**config.mk**
```make
export PLATFORM = ihp-sg13g2
export DESIGN_NAME = jt12_gain_mixer
export DESIGN_NICKNAME = d
export VERILOG_FILES = /design/src/rtl/jt12_gain_mixer.sv
export SDC_FILE = /design/constraint.sdc
export NUM_CORES = 1
export LEC_CHECK = 0
export BUFFER_PORTS_ARGS = -buffer_cell sg13g2_buf_2
export CAP_MARGIN = 20
export CORE_MARGIN = 24
export CORE_UTILIZATION = 61
export DETAILED_ROUTE_END_ITERATION = 10
export HOLD_SLACK_MARGIN = 0.03
export PLACE_DENSITY = 0.82
export SLEW_MARGIN = 30
export SYNTH_ARGS = -nofsm -noshare
export SYNTH_HDL_FRONTEND = slang
export SYNTH_SLANG_ARGS = --single-unit
```
**constraint.sdc**
```tcl
create_clock -name clk -period 4.3 [get_ports clk]
set_clock_uncertainty 0.15 [all_clocks]
set_input_delay 0.43 -clock clk [delete_from_list [all_inputs] [get_ports clk]]
set_output_delay 0.43 -clock clk [all_outputs]
set_load 0.05 [all_outputs]
```
**src/rtl/jt12_gain_mixer.sv**
```systemverilog
// Four-channel signed mixer: per-channel MSB alignment and 4.4 gain, then sum,
// divide by 16 and clip to the output width. Two-stage pipeline gated by cen.
module jt12_gain_mixer #(
  parameter int w0   = 16,
  parameter int w1   = 16,
  parameter int w2   = 16,
  parameter int w3   = 16,
  parameter int wout = 16
) (
  input  logic                   clk,
  input  logic                   rst,
  input  logic                   cen,
  input  logic signed [w0-1:0]   ch0,
  input  logic signed [w1-1:0]   ch1,
  input  logic signed [w2-1:0]   ch2,
  input  logic signed [w3-1:0]   ch3,
  input  logic        [7:0]      gain0,
  input  logic        [7:0]      gain1,
  input  logic        [7:0]      gain2,
  input  logic        [7:0]      gain3,
  output logic signed [wout-1:0] mixed
);

  localparam int wp = wout + 9;
  localparam int ws = wout + 11;

  logic signed [wout-1:0] ext[4];
  logic signed [wout-1:0] aligned[4];
  logic        [7:0]      gain[4];
  logic signed [wp-1:0]   prod_next[4];
  logic signed [wp-1:0]   prod_reg[4];
  logic signed [ws-1:0]   sum;
  logic signed [ws-1:0]   shifted;
  logic signed [wout-1:0] mixed_next;
  logic signed [wout-1:0] mixed_reg;

  // Sign-extend first, then shift: the extension bits fall off the top,
  // leaving the channel MSB on bit wout-1 with zeros below.
  assign ext[0] = wout'(ch0);
  assign ext[1] = wout'(ch1);
  assign ext[2] = wout'(ch2);
  assign ext[3] = wout'(ch3);

  assign aligned[0] = ext[0] <<< (wout - w0);
  assign aligned[1] = ext[1] <<< (wout - w1);
  assign aligned[2] = ext[2] <<< (wout - w2);
  assign aligned[3] = ext[3] <<< (wout - w3);

  assign gain[0] = gain0;
  assign gain[1] = gain1;
  assign gain[2] = gain2;
  assign gain[3] = gain3;

  generate
    for (genvar gi = 0; gi < 4; gi++) begin : g_prod
      logic signed [8:0] gain_s;
      assign gain_s        = $signed({1'b0, gain[gi]});
      assign prod_next[gi] = wp'(aligned[gi]) * wp'(gain_s);

      always_ff @(posedge clk) begin
        if (rst) begin
          prod_reg[gi] <= '0;
        end else if (cen) begin
          prod_reg[gi] <= prod_next[gi];
        end
      end
    end
  endgenerate

  assign sum = ws'(prod_reg[0]) + ws'(prod_reg[1])
             + ws'(prod_reg[2]) + ws'(prod_reg[3]);
  assign shifted = sum >>> 4;

  // In range only if every bit above the output sign bit matches it.
  always_comb begin
    mixed_next = shifted[wout-1:0];
    if (shifted[ws-1:wout-1] != {(ws-wout+1){shifted[ws-1]}}) begin
      mixed_next = shifted[ws-1] ? {1'b1, {(wout-1){1'b0}}}
                                 : {1'b0, {(wout-1){1'b1}}};
    end
  end

  always_ff @(posedge clk) begin
    if (rst) begin
      mixed_reg <= '0;
    end else if (cen) begin
      mixed_reg <= mixed_next;
    end
  end

  assign mixed = mixed_reg;

endmodule

```
==> results of run 1 <==
[repair_timing]
item / in CTS / in global routing
setup buffers: 2 / 208
pin swaps: 1 / 162
resized for setup: 0 / 140
endpoints found under the setup margin: 6 / 26
[per-stage QoR]
stage	setup slack, ns	std cells
after floorplan	0.173	5426
after global placement	-0.0220	5398
after detailed placement	-0.141	5398
after CTS	0.0173	5417
after global routing	-0.420	5619
final	-0.249	5619
[power groups by stage]
stage                     sequential [mW]  clock, mW  combinational (mW)
final                                2.09      0.879                8.19
after global routing                 2.12      0.918                9.02
after CTS                            2.08      0.877                7.59
after detailed placement             2.09          0                7.52
after global placement               2.08          0                7.31
after floorplan                      1.97          0                6.37
[tightest hold or removal path: stages (launching register included)]
cell and delay (ns):
dfrbpq_1 0.17, nand2_1 0.04, o21ai_1 0.04
[cells in the final DEF, fill, tap and decap left out, drive strengths merged]
cell type / netlist / layout
a21o: 98 / 98
a21oi: 391 / 391
a221oi: 74 / 74
a22oi: 137 / 137
and2: 146 / 146
and3: 18 / 18
and4: 13 / 13
buf: 578 / 771
dfrbpq: 112 / 112
inv: 200 / 200
mux2: 24 / 24
nand2: 850 / 850
nand2b: 148 / 148
nand3: 84 / 84
nand3b: 31 / 31
nand4: 73 / 73
nor2: 495 / 495
nor2b: 98 / 98
nor3: 89 / 89
nor4: 20 / 20
o21ai: 573 / 573
or2: 117 / 117
or3: 17 / 17
or4: 6 / 6
tiehi: 1 / 112
xnor2: 732 / 732
xor2: 190 / 190
[synthesized netlist by cell type, types with 24 or more instances]
library cell,instances
o21ai_1,573
nand2_1,847
mux2_1,24
nor3_1,85
inv_1,199
a21oi_1,384
a221oi_1,74
a22oi_1,137
nand3_1,84
buf_4,48
a21o_1,98
nand2b_1,148
nor2b_1,98
buf_1,422
or2_1,117
buf_2,87
nor2_1,494
nand4_1,73
and2_1,146
nand3b_1,31
dfrbpq_1,112
xor2_1,190
xnor2_1,732
[worst max-delay path by stage]
stage | start | to | slack (ns) | depth (start not counted)
6_report | prod_reg[0][2]$_SDFFCE_PN0P_ | mixed[3]$_SDFFE_PP0P_ | -0.25 | 42
5_1_grt | prod_reg[0][2]$_SDFFCE_PN0P_ | mixed[3]$_SDFFE_PP0P_ | -0.42 | 42
4_1_cts | prod_reg[3][2]$_SDFFCE_PN0P_ | mixed[3]$_SDFFE_PP0P_ | 0.02 | 27
3_5_place_dp | ch0[2] | prod_reg[0][22]$_SDFFCE_PN0P_ | -0.14 | 30
3_3_place_gp | ch0[2] | prod_reg[0][22]$_SDFFCE_PN0P_ | -0.02 | 30
2_1_floorplan | gain0[4] | prod_reg[0][22]$_SDFFCE_PN0P_ | 0.17 | 31
[metal layers]
| metal | wire length, µm | share of wire | vias to the layer above | track usage |
|---|---|---|---|---|
| Metal1 | - | - | 17903 | - |
| Metal2 | 60300 | 0.51 | 15415 | 0.285 |
| Metal3 | 48400 | 0.41 | 1556 | 0.174 |
| Metal4 | 9980 | 0.084 | 26 | 0.00339 |
| Metal5 | 180 | 0.0015 | - | 0 |
[cells by family (layout without fill, tap and decap cells)]
kind of cell / Yosys count / after routing / synth area share
buffers and inverters: 778 / 971 / 0.110
DFF: 112 / 112 / 0.0977
and+or+nand+nor: 2205 / 2205 / 0.323
other: 1 / 112 / 0.000129
xor gates and xnor gates: 922 / 922 / 0.238
AOI/OAI and AO/OA: 1273 / 1273 / 0.224
muxes: 24 / 24 / 0.00775
[layout make-up]
class	count	area (µm²)
Fill cell	4970	31200
Multi-Input combinational cell	4424	44800
Tie cell	112	813
Inverter	200	1090
Clock buffer	17	771
Timing Repair Buffer	754	6440
Sequential cell	112	5490
==> results.sh, run 1 <==
export IMPL_cap_viol_max_count=0
export IMPL_largest_reg_flops=96
export IMPL_fin_crit_ns=4.55
export IMPL_finalWirelength_mm=119
export IMPL_drv_fanout=1
export IMPL_areaGrowthSynthToFinish_pct=5.72
export IMPL_worstPathArrival_ns=4.50
export IMPL_drcViolationCount=0
export IMPL_layout_setup_ws_ns=-0.249
export IMPL_violations="max-fanout violations, negative setup slack"
export IMPL_syn_inst=5315
export IMPL_synthFlopType="dfrbpq_1"
export IMPL_grt_antenna_before_repair=0
export IMPL_syn_area_um2=56200
export IMPL_power_switching_mw=5.32
export IMPL_dpl_instance_area_um2=56300
export IMPL_pin_count=115
export IMPL_wl_per_cell_um=21.2
export IMPL_path_class="flop to flop"
export IMPL_clkTransAtPathRegs_ns=0.03
export IMPL_routed_via_count=34900
export IMPL_clock_fmax_mhz=220
export IMPL_dp_hpwl_mm=93.0
export IMPL_power_leakage_nw=2240
export IMPL_clock_root_buffer="buf_16"
export IMPL_grt_pass1_vias=31217
export IMPL_fin_util=0.656
export IMPL_fin_area_um2=59400
export IMPL_setup_viol=14
export IMPL_rsz0062_at_grt="yes"
export IMPL_drive_gt1_frac=0.0514
export IMPL_r2r_end="mixed[3]$_SDFFE_PP0P_"
export IMPL_cts_buffer_depth=2
export IMPL_h_tree_depth=4
export IMPL_hold_ws_ns=0.132
export IMPL_hp_class="flop to flop"
export IMPL_first_pass_iters=6
export IMPL_rows=79
export IMPL_finalPower_mw=11.2
export IMPL_seqPwrFrac=0.187
export IMPL_num_tap_cells=0
export IMPL_hold_path_end="mixed[15]$_SDFFE_PP0P_"
export IMPL_reg2reg_slack_ns=-0.25
export IMPL_worstSkewPairLatency_ns=0.22
export IMPL_synthTopCellsByArea="xnor2_1 (19%), nand2_1 (11%), dfrbpq_1 (9.8%)"
export IMPL_start_util=0.620
export IMPL_die_x_um=351
export IMPL_post_route_period_util=1.06
export IMPL_maxSlewHeadroom=0.851
export IMPL_drtAntennaViolNets=0
export IMPL_grt_pass1_wl_mm=180
export IMPL_grt_ovfl_total=0
export IMPL_tns_ns=-1.09
export IMPL_holdBufCountCts=0
export IMPL_power_internal_mw=5.84
export IMPL_cts_tree="built"
export IMPL_worst_pin_slew_ns=0.373
export IMPL_holdCritStartpoint="mixed[15]$_SDFFE_PP0P_"
export IMPL_required_ns=4.25
export IMPL_synth_top_cell_by_area="xnor2_1"
export IMPL_vias_per_cell=6.21
export IMPL_dieArea_um2=124000
export IMPL_worst_path_buf_inv=30
export IMPL_peakVddDrop_mv=7.03
export IMPL_dieHeight_um=351
export IMPL_cts_buffers=17
export IMPL_clock_sinks=112
export IMPL_grt_usage=0.113
export IMPL_critical_path_max_stage_delay_ns=0.24
export IMPL_drt_initial_drc_count=2425
export IMPL_nets=5720
export IMPL_gp_congestion=0.512
export IMPL_swShare=0.477
export IMPL_portBuffers=114
export IMPL_cp_start_kind="flop"
export IMPL_crit_top_cell="buf_1"
export IMPL_cp_top_family="buffers and inverters"
export IMPL_core_area_um2=90600
export IMPL_grt_max_degree=17
export IMPL_ys_seq_elements=112
export IMPL_slew_viol_final=0
export IMPL_p_per_area_nw_per_um2=188
export IMPL_hold_depth=2
export IMPL_cp_max_fo=4
export IMPL_diodes=0
export IMPL_slowest_stage="a22oi_1"
export IMPL_status="finished, violations left"
export IMPL_avgSynthCellArea_um2=10.6
export IMPL_yosysWarnings=1
export IMPL_finalHoldViolations=0
export IMPL_synth_top_area_share=0.189
export IMPL_pwr_share_clk=0.079
export IMPL_r2r_cells=42
export IMPL_ys_seq_area_frac=0.0977
export IMPL_synth_cell_types=38
export IMPL_power_frac_comb=0.734
export IMPL_cp_end_kind="flop"
export IMPL_worstReg2RegStart="prod_reg[0][2]$_SDFFCE_PN0P_"
Power figures use the tool's default switching activity.
==> inputs of run 2 (changes only) <==
TNS_END_PERCENT = 20   (was unset)
==> run 2 against run 1 <==
Net effect: the run still ends with max-fanout violations, negative setup slack unresolved; combinational power decreased by 1%; clock power increased by 0.5%; sequential power about the same; power decreased by 0.72%; final cell count decreased by 0.57%; via count decreased by 0.50%; die area unchanged; count of clock-buffer cells in the layout unchanged; hold slack about the same; sequential cell count unchanged; critical path depth unchanged; critical endpoint unchanged.
==> results.sh, run 2 (synthesized netlist as in run 1, its figures left out) <==
export IMPL_cp_end_kind="flop"
export IMPL_grt_max_degree=17
export IMPL_seqPwrFrac=0.188
export IMPL_nets=5688
export IMPL_clkTransAtPathRegs_ns=0.03
export IMPL_crit_top_cell="buf_1"
export IMPL_cp_start_kind="flop"
export IMPL_post_route_period_util=1.06
export IMPL_pre_cts_ws_ns=-0.141
export IMPL_gp_congestion=0.512
export IMPL_rsz0062_at_grt="yes"
export IMPL_worst_pin_slew_ns=0.366
export IMPL_hold_depth=2
export IMPL_drive_gt1_frac=0.0474
export IMPL_routed_via_count=34725
export IMPL_die_x_um=351
export IMPL_required_ns=4.26
export IMPL_drv_fanout=1
export IMPL_grt_util_metal2=0.285
export IMPL_dieHeight_um=351
export IMPL_r2r_cells=42
export IMPL_cap_viol_max_count=0
export IMPL_h_tree_depth=4
export IMPL_slowest_stage="dfrbpq_1"
export IMPL_hp_class="flop to flop"
export IMPL_worstPathArrival_ns=4.49
export IMPL_core_area_um2=90600
export IMPL_slew_viol_final=0
export IMPL_holdBufCountCts=0
export IMPL_vias_per_cell=6.22
export IMPL_finalHoldViolations=0
export IMPL_cts_buffers=17
export IMPL_setup_viol=14
export IMPL_portBuffers=114
export IMPL_grt_usage=0.113
export IMPL_gr_usage_metal3=0.174
export IMPL_fin_crit_ns=4.54
export IMPL_holdCritStartpoint="mixed[15]$_SDFFE_PP0P_"
export IMPL_cts_buffer_depth=2
export IMPL_grt_use_metal4=0.00339
export IMPL_clock_sinks=112
export IMPL_diodes=0
export IMPL_p_per_area_nw_per_um2=188
export IMPL_power_internal_mw=5.79
export IMPL_final_common_cell="nand2_1"
export IMPL_power_leakage_nw=2260
export IMPL_finalPower_mw=11.1
export IMPL_peakVddDrop_mv=5.52
export IMPL_path_class="flop to flop"
export IMPL_cts_tree="built"
export IMPL_grt_most_used_layer="Metal2"
export IMPL_power_frac_comb=0.732
export IMPL_clock_fmax_mhz=220
export IMPL_violations="max-fanout violations, negative setup slack"
export IMPL_drt_initial_drc_count=2428
export IMPL_drtAntennaViolNets=0
export IMPL_clock_root_buffer="buf_16"
export IMPL_cp_max_fo=4
export IMPL_crit_path_start="prod_reg[2][0]$_SDFFCE_PN0P_"
export IMPL_grt_pass1_wl_mm=180
export IMPL_pwr_share_clk=0.080
export IMPL_dieArea_um2=124000
export IMPL_start_util=0.620
export IMPL_worstSkewPairLatency_ns=0.22
export IMPL_rows=79
export IMPL_first_pass_iters=6
export IMPL_grt_antenna_before_repair=0
export IMPL_grt_pass1_vias=31217
export IMPL_power_switching_mw=5.28
export IMPL_pin_count=115
export IMPL_layout_setup_ws_ns=-0.237
export IMPL_swShare=0.477
export IMPL_drcViolationCount=0
export IMPL_worstReg2RegStart="prod_reg[2][0]$_SDFFCE_PN0P_"
export IMPL_dp_hpwl_mm=93.0
export IMPL_critical_path_max_stage_delay_ns=0.24
export IMPL_maxSlewHeadroom=0.854
export IMPL_grt_ovfl_total=0
export IMPL_wl_per_cell_um=21.0
export IMPL_final_cell_mix="nand2_1 (828), xnor2_1 (732), o21ai_1 (573)"
export IMPL_finalWirelength_mm=117
export IMPL_num_tap_cells=0
export IMPL_status="finished, violations left"
export IMPL_largest_reg_flops=96
export IMPL_areaGrowthSynthToFinish_pct=4.86
==> run 2: changes by cell type in the layout (fill, tap and decap cells not counted), sizes merged <==
| cell | delta |
|---|---|
| buf | -32 |
==> run 2: through the flow <==
stage           util  instances  TNS (ns)  hold WS (ns)  cell area, µm²
2_1_floorplan      -       5426         0         0.131           57000
6_report       0.650       5587    -0.980         0.132           58900
5_1_grt        0.650       5587     -4.88         0.156           58900
4_1_cts        0.630       5417         0         0.136           57100
3_3_place_gp   0.621       5398   -0.0220         0.126           56300
3_5_place_dp   0.621       5398    -0.381         0.130           56300
==> run 2: power by group through the flow <==
stage	logic, mW	clock network, mW	registers [mW]
global placement	7.31	0	2.08
global route	8.94	0.922	2.12
finish	8.11	0.883	2.09
CTS	7.59	0.877	2.08
floorplan	6.37	0	1.97
detailed placement	7.52	0	2.09
==> run 2: worst paths after layout <==
kind	end	slack (ns)
min	mixed[15]$_SDFFE_PP0P_	0.13
min reg2reg	mixed[15]$_SDFFE_PP0P_	0.13
max	mixed[3]$_SDFFE_PP0P_	-0.24
max reg2reg	mixed[3]$_SDFFE_PP0P_	-0.24
==> run 2: metal layers <==
metal	wire length [µm]	share of wire	vias up
Metal1	-	-	17846
Metal2	60000	0.51	15328
Metal3	48000	0.41	1527
Metal4	9140	0.078	24
Metal5	134	0.0011	-
==> run 2: repair_timing <==
action | 4_1_cts | 5_1_grt
gates cloned | 0 | 0
pin swaps | 1 | 132
setup endpoints to repair | 6 | 26
resized for setup | 0 | 111
setup buffers | 2 | 171
==> run 2: layout make-up <==
cell class,count,area (µm²)
multi-input combinational,4424,44700
inverter,200,1090
tie,112,813
timing repair buffer,722,6030
clock buffer,17,771
sequential,112,5490
fill,5010,31700
==> run 2: critical path, delay by kind of cell (launching register included) <==
kind	cells	cell delay (ns)
AOI/OAI and AO/OA	10	1.52
xor gates and xnor gates	1	0.11
buffers and inverters	30	2.29
DFF	1	0.24
and+or+nand+nor	1	0.13
